===== config.mk =====
export PLATFORM = asap7
export DESIGN_NAME = chunk_subtract
export DESIGN_NICKNAME = d
export VERILOG_FILES = /design/src/rtl/alu_pkg.sv /design/src/rtl/chunk_adder.sv /design/src/rtl/chunk_subtract.sv
export SDC_FILE = /design/constraint.sdc
export NUM_CORES = 1
export LEC_CHECK = 0
export BUFFER_PORTS_ARGS = -buffer_cell BUFx4_ASAP7_75t_R
export CAP_MARGIN = 5
export CELL_PAD_IN_SITES_DETAIL_PLACEMENT = 1
export CELL_PAD_IN_SITES_GLOBAL_PLACEMENT = 2
export CORE_MARGIN = 1
export CORE_UTILIZATION = 38
export CORNER = TC
export DETAILED_ROUTE_END_ITERATION = 6
export PLACE_DENSITY_LB_ADDON = 0.1
export SKIP_LAST_GASP = 1
export SLEW_MARGIN = 15
export SYNTH_ARGS = -nofsm -noshare
export SYNTH_HDL_FRONTEND = slang
export SYNTH_HIERARCHICAL = 1
export SYNTH_MINIMUM_KEEP_SIZE = 0
export SYNTH_SLANG_ARGS = --single-unit

===== constraint.sdc =====
# times in ps, capacitances in fF
create_clock -name clk -period 670 [get_ports clk]
set_input_delay 134 -clock clk [delete_from_list [all_inputs] [get_ports clk]]
set_output_delay 134 -clock clk [all_outputs]
set_load 3 [all_outputs]

===== src/rtl/alu_pkg.sv =====
// alu_pkg: shared FSM state type, chunk sizing helpers and ALU control constants.
package alu_pkg;
  typedef enum logic [1:0] {IDLE, BUSY, DONE} state_t;
  localparam int SLT_BIT = 3;
  function automatic int num_chunks(input int src_w, input int chunk_w);
    return src_w / chunk_w;
  endfunction
  function automatic int cnt_width(input int n);
    return (n > 1) ? $clog2(n) : 1;
  endfunction
endpackage


===== src/rtl/chunk_adder.sv =====
// chunk_adder: combinational W-bit adder exposing carry-out and the carry into the MSB.
module chunk_adder #(
  parameter int W = 8
) (
  input  logic [W-1:0] a,
  input  logic [W-1:0] b,
  input  logic         cin,
  output logic [W-1:0] sum,
  output logic         cout,
  output logic         c_msb
);
  logic [W:0] full;
  assign full  = {1'b0, a} + {1'b0, b} + {{W{1'b0}}, cin};
  assign sum   = full[W-1:0];
  assign cout  = full[W];
  // Sum bit = a ^ b ^ carry-in, so the MSB carry-in falls out of the full sum.
  assign c_msb = full[W-1] ^ a[W-1] ^ b[W-1];
endmodule


===== src/rtl/chunk_subtract.sv =====
// chunk_subtract: multi-cycle src_a - src_b, one CHUNK_WIDTH slice per cycle, LSB first.
module chunk_subtract
  import alu_pkg::*;
#(
  parameter int SRC_WIDTH     = 32,
  parameter int CHUNK_WIDTH   = 8,
  parameter int CONTROL_WIDTH = 11
) (
  input  logic                     clk,
  input  logic                     rst_n,
  input  logic                     in_valid,
  output logic                     in_ready,
  input  logic [SRC_WIDTH-1:0]     src_a,
  input  logic [SRC_WIDTH-1:0]     src_b,
  input  logic [CONTROL_WIDTH-1:0] control_in,
  output logic                     out_valid,
  input  logic                     out_ready,
  output logic [SRC_WIDTH-1:0]     diff,
  output logic [CONTROL_WIDTH-1:0] control_out,
  output logic                     overflow
);
  localparam int NC = num_chunks(SRC_WIDTH, CHUNK_WIDTH);
  localparam int CW = cnt_width(NC);
  state_t                   state_q, state_d;
  logic [CW-1:0]            cnt_q, cnt_d;
  logic                     carry_q, carry_d;
  logic [SRC_WIDTH-1:0]     a_q, a_d, nb_q, nb_d, diff_q, diff_d;
  logic [CONTROL_WIDTH-1:0] ctrl_q, ctrl_d;
  logic                     ovf_q, ovf_d;
  logic [CHUNK_WIDTH-1:0]   a_chunk, nb_chunk, sum;
  logic                     cout, c_msb, last;
  assign a_chunk  = a_q[int'(cnt_q)*CHUNK_WIDTH +: CHUNK_WIDTH];
  assign nb_chunk = nb_q[int'(cnt_q)*CHUNK_WIDTH +: CHUNK_WIDTH];
  assign last     = (cnt_q == CW'(NC - 1));
  chunk_adder #(.W(CHUNK_WIDTH)) u_add (
    .a    (a_chunk),
    .b    (nb_chunk),
    .cin  (carry_q),
    .sum  (sum),
    .cout (cout),
    .c_msb(c_msb)
  );
  // Subtraction as a + ~b + 1: b is inverted at capture and the +1 seeds the carry.
  always_comb begin
    state_d = state_q;
    cnt_d   = cnt_q;
    carry_d = carry_q;
    a_d     = a_q;
    nb_d    = nb_q;
    diff_d  = diff_q;
    ctrl_d  = ctrl_q;
    ovf_d   = ovf_q;
    if (state_q == IDLE && in_valid) begin
      a_d     = src_a;
      nb_d    = ~src_b;
      ctrl_d  = control_in;
      carry_d = 1'b1;
      cnt_d   = '0;
      state_d = BUSY;
    end else if (state_q == BUSY) begin
      diff_d[int'(cnt_q)*CHUNK_WIDTH +: CHUNK_WIDTH] = sum;
      carry_d = cout;
      cnt_d   = last ? '0 : cnt_q + 1'b1;
      ovf_d   = last ? (c_msb ^ cout) : ovf_q;
      state_d = last ? DONE : BUSY;
    end else if (state_q == DONE && out_ready) begin
      state_d = IDLE;
    end
  end
  always_ff @(posedge clk or negedge rst_n) begin
    if (!rst_n) begin
      state_q <= IDLE;
      cnt_q   <= '0;
      carry_q <= 1'b0;
      a_q     <= '0;
      nb_q    <= '0;
      diff_q  <= '0;
      ctrl_q  <= '0;
      ovf_q   <= 1'b0;
    end else begin
      state_q <= state_d;
      cnt_q   <= cnt_d;
      carry_q <= carry_d;
      a_q     <= a_d;
      nb_q    <= nb_d;
      diff_q  <= diff_d;
      ctrl_q  <= ctrl_d;
      ovf_q   <= ovf_d;
    end
  end
  assign in_ready    = (state_q == IDLE);
  assign out_valid   = (state_q == DONE);
  assign diff        = diff_q;
  assign control_out = ctrl_q;
  assign overflow    = ovf_q;
endmodule

==> flow_summary_export.csv, run 1 <==
group,metric,value,unit
sta,slew_viol_final,0,
drt,via_count,5940,
grt,track_usage,8.15,%
grt,grt-ovfl-total,0,
setup_path,worstPathRequired,745,ps
final_layout,multi_input_area,35.6,µm²
grt,grt_pass1_wl,3060,µm
power_and_ir_drop,seqPwrFrac,27.6,%
outcome,status,"completed",
drt,drc_errors,0,
worst_hold_path,hold_class,"reg2reg",
power_and_ir_drop,intPower,912,µW
drt,first_iter_violations,159,
cts,clk_latency,87,ps
floorplan,start_util,38.7,%
place,portBuffers,124,
sta,rsz0062_at_grt,"false",
place,gp_congestion,0.543,
setup_path,slowest_stage,"DFFASRHQNx1",
power_and_ir_drop,switching_share,37.8,%
place,place_hpwl,1410,µm
synthesis,synth_cell_types,33,
floorplan,die_area,293,µm²
setup_path,critPathLaunchType,"flip-flop",
synthesis,synth_top_area_share,49.4,%
final_layout,fillerInstances,1489,
cts,cts_root_buf,"BUFx4",
synthesis,ys_warn_count,33,
floorplan,die_h,17.1,µm
setup_path,critPathArrivalTime,610,ps
setup_path,criticalPathCategory,"reg2reg",
synthesis,syn_inst,598,
cts,cts_tree,"built",
final_layout,final_nets,899,
power_and_ir_drop,p_leak,78.5,nW
sta,hold_violations,0,
cts,postCtsHoldBufs,0,
floorplan,core_area,224,µm²
setup_path,slowest_delay,128,ps
drt,avgRoutedWirePerCell,2.05,µm
sta,period_share,79.8,%
sta,max_freq,1870,MHz
power_and_ir_drop,clkPwrFrac,15.6,%
sta,period_needed,535,ps
cts,cts_resized,0,
floorplan,num_io_pins,125,
drt,antenna_left,0,
cts,cts.clk_slew.worst_paths,14,ps
sta,relSlewSlack,22.9,%
setup_path,crit_chain,"NAND2x1, OA211x2, AO21x1, FAx1, INVx2, FAx1, INVx1, MAJx2, MAJx2, AO21x1, AO32x1, XOR2x2, OR5x1, OA21x2",
synthesis,yosysTopAreaCell,"DFFASRHQNx1",
sta,setup-violations-final,0,
sta,skew,9.43,ps
floorplan,die_w,17.1,µm
final_layout,regArea,42.8,µm²
cts,cts_max_level,4,
final_layout,final_cell_mix,"BUFx4 (125), DFFASRHQNx1 (113), TIEHIx1 (113), INVx1 (83), AO21x1 (65)",
grt,grt_max_degree,108,
sta,worstMarginPinSlew,247,ps
final_layout,layout_commonest_cell,"BUFx4",
floorplan,rows,55,
cts,clockBufferDepth,2,
synthesis,netlist_area,86.7,µm²
setup_path,cp_num_buf_inv,2,
power_and_ir_drop,netSwitchingPower,555,µW
synthesis,syn-mean-instance-area,0.145,µm²
final_layout,instances_no_fill,937,
cts,cts_made_buffers,17,
place,placed_cells,909,
final_layout,area_delta_synth_final,25.6,%
drt,drt-pass1-iter-count,4,
power_and_ir_drop,combPwrFrac,56.9,%
drt,wirelength,1920,µm
setup_path,crit_fanout,20,
setup_path,end_kind,"flip-flop",
synthesis,ys_seq_elements,113,
sta,finalSetupTns,0,ps
synthesis,ys_top_cells_by_area,"DFFASRHQNx1 (49%), AO21x1 (6.6%), AND2x2 (5.1%)",
final_layout,drive_above_1_share,38.7,%
power_and_ir_drop,p_per_area,13500,nW/µm²
drt,via_per_inst,6.34,
synthesis,ys_seq_area_share,49.4,%
job,drv_cap,0,
setup_path,crit_family,"compound AO/OA/AOI/OAI gates",
power_and_ir_drop,irDropWorstVdd,4.32,mV
grt,grt_pass1_vias,5889,
cts,post-cts-setup-buffers,0,
cts,cts.sinks,113,
final_layout,antenna_cells,0,
## routing by layer
| metal | track usage [%] | wire length (µm) |
|---|---|---|
| M2 | 18.2 | 769 |
| M3 | 15.9 | 935 |
| M4 | 3.37 | 148 |
| M5 | 2.67 | 68 |
| M6 | 0 | 0 |
| M7 | 0 | 0 |
## power groups by stage
stage	clock [mW]	combinational [mW]	sequential (mW)
global placement	0	0.824	0.409
finish	0.228	0.835	0.404
global route	0.238	0.872	0.410
floorplan	0	0.710	0.388
detailed placement	0	0.836	0.409
CTS	0.231	0.839	0.406
## cell type report
| type | count | area share [%] |
|---|---|---|
| clock buffers | 25 | 4.43 |
| clock inverters | 3 | 0.214 |
| multi-input cells | 356 | 32.7 |
| inverters | 86 | 3.50 |
| repair buffers | 131 | 12.3 |
| well taps | 110 | 2.95 |
| tie cells | 113 | 4.54 |
| flip-flops and latches | 113 | 39.4 |
## final timing paths
| path | depth (start not counted) | from | to | slack (ps) |
|---|---|---|---|---|
| setup / recovery | 14 | cnt_q[0] | overflow | 135 |
| hold / removal | 1 | nb_q[15] | nb_q[15] | 60 |
| setup reg to reg | 14 | cnt_q[0] | overflow | 135 |
| hold reg to reg | 1 | nb_q[15] | nb_q[15] | 60 |
| max in group asynchronous | 2 | rst_n | a_q[11] | 435 |
| min in group asynchronous | 1 | rst_n | diff[26] | 74 |
## registers in the layout (all words and copies together), names as in the netlist
signal / flops
a_q: 32
carry_q: 1
cnt_q: 2
control_out: 11
diff: 32
nb_q: 32
overflow: 1
state_q: 2
## cells by family after synthesis
logic type               Yosys count  synth area share (%)
AND/OR/NAND/NOR                  165                  17.6
adder cells (fa/ha/maj)            9                  1.53
AO/OA/AOI/OAI                    169                  19.6
other                              1                0.0505
XOR/XNOR                          13                  2.42
flip-flops                       113                  49.4
buffers and inverters            128                  9.45
## worst reg2reg max path: cells and delay by family, from the launching register on
family | cells | stage delay (ps)
buf+inv | 2 | 32
xor+xnor | 1 | 28
compound gates | 5 | 152
simple gates | 2 | 64
fa+ha+maj | 4 | 120
flops | 1 | 128
## stage by stage
stage / instance area, µm² / util, % / setup WS (ps) / hold WS, ps / total power, mW
2_1_floorplan: 91.6 / - / 175 / 58.2 / 1.10
3_3_place_gp: 104 / 46.4 / 145 / 60.7 / 1.23
3_5_place_dp: 104 / 46.4 / 142 / 60.7 / 1.25
4_1_cts: 109 / 48.7 / 139 / 60.7 / 1.48
5_1_grt: 109 / 48.7 / 118 / 62.1 / 1.52
6_report: 109 / 48.7 / 135 / 60.3 / 1.47
## cell usage after synthesis
master,instances
DFFASRHQNx1,113
INVx1,83
AO21x1,65
AND2x2,51
AO21x2,38
NAND2x1,34
NOR2x1,34
OA21x2,27
AOI21x1,17
BUFx2,17
OA211x2,17
BUFx6f,15
XOR2x2,11
AND3x1,10
AND4x1,9
OR5x1,9
AND5x1,8
BUFx3,7
MAJx2,7
OR3x1,4
BUFx4f,3
INVx2,3
OR2x2,3
AND2x4,2
AO221x1,2
FAx1,2
AO32x1,1
NAND2x2,1
OAI21x1,1
OAI22x1,1
TIEHIx1,1
XNOR2x2,1
XOR2x1,1
Note: power is estimated with default switching activity, not from simulation.
==> run 2, diff against run 1 <==
Settings changed: ABC_AREA from default to 1.
Clock period 670 ps to 550 ps, I/O delays scaled along.
==> run 2 against run 1 <==
Worst hold slack worse by 28 ps. Largest cell class is now multi-input gates. Die area up 16%. Critical path type unchanged. Global-route usage rose by 0.099 points. First-iteration DRC count is 25% lower. Worst setup slack lost 33 ps. Via count is 15% higher. Register-to-register slack got worse by 33 ps.
==> flow_summary_export.csv, run 2 <==
group,metric,value,unit
outcome,status,"completed",
grt,grt_pass1_wl,3620,µm
place,dp_slack,106,ps
drt,dr_wl_m3,1130,µm
cts,post-cts-setup-buffers,0,
drt,antenna_left,0,
sta,worstMarginPinSlew,206,ps
power_and_ir_drop,p_leak,83.3,nW
cts,cts_made_buffers,17,
final_layout,fillerInstances,1765,
setup_path,regToRegEndpoint,"diff[6]",
drt,routed-wl-m4,111,µm
setup_path,crit_chain,"BUFx6f, NOR2x1, OAI21x1, NAND2x1, FAx1, INVx1, FAx1, INVx1, NAND2x1, NOR2x1, OAI21x1, XNOR2x1, INVx1, OAI21x1",
drt,drc_errors,0,
synthesis,ys_warn_count,33,
sta,skew,9.28,ps
synthesis,synth_most_common_cell,"OAI21x1",
final_layout,drive_above_1_share,20.9,%
cts,cts_resized,0,
sta,rsz0062_at_grt,"false",
sta,finalSetupTns,0,ps
sta,slew_viol_final,0,
cts,cts_tree,"built",
final_layout,multi_input_area,45.9,µm²
cts,cts_max_level,4,
setup_path,critPathLaunchType,"flip-flop",
final_layout,antenna_cells,0,
synthesis,syn-mean-instance-area,0.136,µm²
setup_path,crit_fanout,35,
final_layout,regArea,42.8,µm²
setup_path,reg2reg_depth,14,
sta,period_needed,448,ps
floorplan,die_area,339,µm²
final_layout,area_delta_synth_final,22.1,%
synthesis,synth.top_cells.by_count,"OAI21x1 (258), INVx1 (174), DFFASRHQNx1 (113), NOR2x1 (73), NAND2x1 (36)",
drt,wirelength,2210,µm
synthesis,ys_seq_area_share,41.8,%
floorplan,rows,60,
power_and_ir_drop,irDropWorstVdd,6.23,mV
floorplan,start_util,38.6,%
setup_path,end_kind,"flip-flop",
synthesis,netlist_area,102,µm²
setup_path,slowest_delay,78,ps
floorplan,core_area,265,µm²
power_and_ir_drop,total_power,1.81,mW
setup_path,r2r_setup_slack,102,ps
power_and_ir_drop,p_per_area,14500,nW/µm²
synthesis,ys_async_sr_fraction,100,%
cts,clockBufferDepth,2,
grt,grt_pass1_vias,7050,
drt,avgRoutedWirePerCell,1.99,µm
final_layout,final_nets,1059,
place,portBuffers,124,
grt,grt_max_degree,92,
final_layout,final_cell_mix,"OAI21x1 (258), INVx1 (174), BUFx4 (125), DFFASRHQNx1 (113), TIEHIx1 (113)",
place,place_hpwl,1640,µm
cts,postCtsHoldBufs,0,
grt,track_usage,8.25,%
synthesis,syn_inst,751,
place,placed_cell_area,119,µm²
drt,drt-pass1-iter-count,3,
drt,m2_length,893,µm
job,drv_cap,0,
floorplan,num_io_pins,125,
cts,cts_root_buf,"BUFx4",
synthesis,synth_flop_cell,"DFFASRHQNx1",
grt,grt-ovfl-total,0,
synthesis,yosysTopAreaCell,"DFFASRHQNx1",
cts,cts.sinks,113,
setup_path,slowest_stage,"DFFASRHQNx1",
floorplan,die_h,18.4,µm
final_layout,layout_commonest_cell,"OAI21x1",
cts,cts.clk_slew.worst_paths,16,ps
synthesis,ys_top_cells_by_area,"DFFASRHQNx1 (42%), OAI21x1 (29%), INVx1 (7.4%)",
sta,relSlewSlack,35.5,%
synthesis,synth_cell_types,27,
sta,worst_slack,102,ps
sta,hold_violations,0,
sta,period_share,81.4,%
cts,clk_latency,87,ps
sta,max_freq,2230,MHz
synthesis,synth_top_area_share,41.8,%
worst_hold_path,hold_class,"in2async",
setup_path,worstPathRequired,615,ps
final_layout,fin_area,125,µm²
setup_path,r2r_start,"cnt_q[0]",
synthesis,ys_seq_elements,113,
drt,highest_layer,"M5",
place,gp_congestion,0.531,
drt,via_per_inst,6.12,
floorplan,die_w,18.4,µm
drt,first_iter_violations,120,
drt,via_count,6803,
sta,setup-violations-final,0,
setup_path,critPathArrivalTime,512,ps
setup_path,criticalPathCategory,"reg2reg",
[run 2: changes by cell type after synthesis, moves of 24 or more]
cell	previous run	this run
OAI21x1	1	258
INVx1	83	174
AO21x1	65	4
AND2x2	51	3
NOR2x1	34	73
AO21x2	38	0
OA21x2	27	3
[run 2: area by class of cell]
| type | instances | area share [%] |
|---|---|---|
| Tie cell | 113 | 3.95 |
| Clock inverter | 13 | 1.01 |
| Sequential cell | 113 | 34.3 |
| Multi-Input combinational cell | 413 | 36.7 |
| Clock buffer | 19 | 3.00 |
| Timing Repair Buffer | 136 | 11.6 |
| Inverter | 184 | 6.66 |
| Tap cell | 120 | 2.80 |
[run 2: per-stage QoR]
step / instances / utilization, % / hold WS, ps
4_1_cts: 1109 / 46.9 / 36.3
3_5_place_dp: 1077 / 45.0 / 66.0
2_1_floorplan: 863 / - / 68.5
3_3_place_gp: 1077 / 45.0 / 65.2
6_report: 1111 / 47.2 / 32.2
5_1_grt: 1111 / 47.2 / 26.2
[run 2: critical path, delay by kind of cell, from the launching register on]
family                   cells  cell delay (ps)
buffers and inverters        4              109
flip-flops                   1               78
AND/OR/NAND/NOR              4               77
AO/OA/AOI/OAI                3               59
adder cells (fa/ha/maj)      2               58
XOR/XNOR                     1               25
[run 2: worst max-delay path by stage]
stage                  start        to  slack (ps)  cells after the start
floorplan           cnt_q[0]  diff[22]         130                     16
global placement    cnt_q[0]  diff[14]         111                     14
detailed placement  cnt_q[0]   diff[6]         106                     14
CTS                 cnt_q[0]  diff[22]         107                     14
global route        cnt_q[0]   diff[6]          82                     14
finish              cnt_q[0]   diff[6]         102                     14
[run 2: where the power goes]
group / total [mW] / internal, mW / switching, mW
clock network: 0.276 / 0.154 / 0.122
logic: 1.07 / 0.364 / 0.706
registers: 0.464 / 0.391 / 0.0727
total: 1.81 / 0.909 / 0.901
[run 2: kinds of logic (layout without fill, tap and decap cells)]
logic type,Yosys count,in the layout,synth area share [%]
DFF,113,113,41.8
buffers and inverters,224,352,13.3
adders and majority gates,2,2,0.399
xor gates and xnor gates,12,12,1.92
other,1,113,0.0427
and+or+nand+nor,126,126,11.6
AOI/OAI and AO/OA,273,273,30.9
[run 2: layer usage]
layer | global-route usage, % | vias to the layer above
M2 | 18.6 | 3842
M1 | - | 2646
M3 | 16.9 | 236
M6 | 0 | 0
M7 | 0 | -
M5 | 2.44 | 0
M4 | 2.41 | 79
==> run 3, diff against run 2 <==
Clock period 550 ps to 430 ps, I/O delays scaled along.
==> run 3 against run 2 <==
Highest routed layer unchanged. Clock skew down 1.8 ps. First-iteration DRC count down 46%. Clock-buffer cell count up 1. Critical endpoint unchanged. Worst setup slack worse by 83 ps. Via count up 1.7%. Global-route usage up 0.15 points.
==> flow_summary_export.csv, run 3 (synthesis results as in run 2) <==
group,metric,value,unit
floorplan,num_io_pins,125,
drt,drc_errors,0,
setup_path,r2r_setup_slack,19,ps
sta,hold_violations,0,
final_layout,area_delta_synth_final,22.5,%
cts,cts_root_buf,"BUFx4",
setup_path,critPathArrivalTime,472,ps
floorplan,rows,60,
drt,antenna_left,0,
power_and_ir_drop,switching_share,49.5,%
cts,cts_tree,"built",
drt,first_iter_violations,65,
floorplan,die_w,18.4,µm
sta,relSlewSlack,13.6,%
setup_path,criticalPathCategory,"reg2reg",
grt,track_usage,8.40,%
cts,cts.clk_slew.worst_paths,16,ps
place,place_hpwl,1730,µm
place,portBuffers,124,
setup_path,cp_num_buf_inv,5,
final_layout,fin_area,125,µm²
final_layout,drive_above_1_share,21.4,%
sta,skew,7.50,ps
setup_path,slowest_delay,65,ps
drt,avgRoutedWirePerCell,2.03,µm
sta,worst_slack,19.5,ps
grt,grt_max_degree,76,
sta,rsz0062_at_grt,"false",
floorplan,die_area,339,µm²
cts,cts_max_level,4,
sta,period_needed,411,ps
grt,grt_pass1_vias,7080,
power_and_ir_drop,clkPwrFrac,15.3,%
floorplan,core_area,265,µm²
setup_path,slowest_stage,"DFFASRHQNx1",
cts,cts.sinks,113,
drt,wirelength,2270,µm
cts,cts_made_buffers,17,
setup_path,crit_chain,"BUFx3, INVx6, BUFx3, NOR2x1, OAI21x1, NAND2x1, FAx1, INVx1, NAND2x1, NOR2x1, OAI21x1, XNOR2x1, INVx1, OAI21x1",
cts,clk_latency,87,ps
cts,cts_resized,0,
sta,finalSetupTns,0,ps
power_and_ir_drop,p_per_area,18700,nW/µm²
drt,via_per_inst,6.19,
outcome,status,"completed",
sta,hold_slack,10.7,ps
sta,setup-violations-final,0,
place,dp_slack,12.4,ps
setup_path,cp_common_cell,"OAI21x1",
final_layout,antenna_cells,0,
floorplan,die_h,18.4,µm
final_layout,final_cell_mix,"OAI21x1 (258), INVx1 (174), BUFx4 (125), DFFASRHQNx1 (113), TIEHIx1 (113)",
power_and_ir_drop,intPower,1.18,mW
place,gp_congestion,0.541,
grt,grt_pass1_wl,3650,µm
power_and_ir_drop,irDropWorstVdd,8.80,mV
drt,via_count,6919,
cts,postCtsHoldBufs,0,
sta,period_share,95.5,%
final_layout,instances_no_fill,1117,
job,drv_cap,0,
worst_hold_path,hold_class,"in2async",
grt,grt-ovfl-total,0,
sta,worstMarginPinSlew,277,ps
final_layout,final_nets,1065,
setup_path,end_kind,"flip-flop",
power_and_ir_drop,combPwrFrac,59.3,%
sta,slew_viol_final,0,
place,placed_cell_area,120,µm²
setup_path,worstPathRequired,491,ps
setup_path,crit_fanout,17,
setup_path,critPathLaunchType,"flip-flop",
grt,m3_usage,17.4,%
final_layout,layout_commonest_cell,"OAI21x1",
grt,grt_use_m4,2.22,%
final_layout,fillerInstances,1808,
floorplan,start_util,38.6,%
grt,busiest_layer,"M2",
cts,clockBufferDepth,2,
power_and_ir_drop,total_power,2.34,mW
power_and_ir_drop,p_leak,83.4,nW
power_and_ir_drop,seqPwrFrac,25.4,%
grt,m2_usage,18.8,%
power_and_ir_drop,netSwitchingPower,1.16,mW
place,placed_cells,1083,
final_layout,fin_util,47.3,%
drt,drt-pass1-iter-count,2,
sta,max_freq,2440,MHz
setup_path,crit_family,"buffers and inverters",
[run 3: cell types whose count changed in the layout (fill, tap and decap cells not counted)]
cell / before / now
BUFx10: 17 / 18
BUFx16f: 1 / 0
BUFx24: 1 / 0
BUFx3: 6 / 12
BUFx6f: 4 / 5
BUFx8: 1 / 2
CKINVDCx5p33: 0 / 1
INVx3: 4 / 5
INVx4: 6 / 3
INVx5: 4 / 3
INVx6: 4 / 5
[run 3: power by group through the flow]
| stage | Clock (mW) | Sequential (mW) | Combinational (mW) |
|---|---|---|---|
| floorplan | 0 | 0.578 | 1.19 |
| global placement | 0 | 0.605 | 1.38 |
| detailed placement | 0 | 0.605 | 1.40 |
| CTS | 0.364 | 0.600 | 1.40 |
| global route | 0.374 | 0.603 | 1.47 |
| finish | 0.358 | 0.594 | 1.39 |
[run 3: layout make-up]
type	count	area (µm²)	area share, %
Sequential cell	113	42.8	34.1
Inverter	184	8.33	6.63
Timing Repair Buffer	142	14.6	11.7
Tap cell	120	3.50	2.79
Clock buffer	20	3.92	3.13
Multi-Input combinational cell	413	45.9	36.6
Tie cell	113	4.94	3.94
Clock inverter	12	1.41	1.13
[run 3: final timing paths]
| path | start | end | cells after the start |
|---|---|---|---|
| max reg2reg | cnt_q[0] | diff[6] | 14 |
| min reg2reg | diff[26] | diff[26] | 3 |
| max in group asynchronous | rst_n | diff[14] | 2 |
| min | rst_n | nb_q[5] | 1 |
| min in group clk | src_b[5] | nb_q[5] | 2 |
| max | cnt_q[0] | diff[6] | 14 |
[run 3: what timing repair did]
| item | 4_1_cts | 5_1_grt |
|---|---|---|
| setup buffers | 0 | 2 |
| setup endpoints to repair | 0 | 8 |
| endpoints found under the hold margin | 0 | 0 |
[run 3: layer usage]
metal,wire length [µm],up-vias
M1,-,2657
M2,924,3943
M3,1160,242
M4,105,77
M5,77,0
M6,0,0
M7,0,-
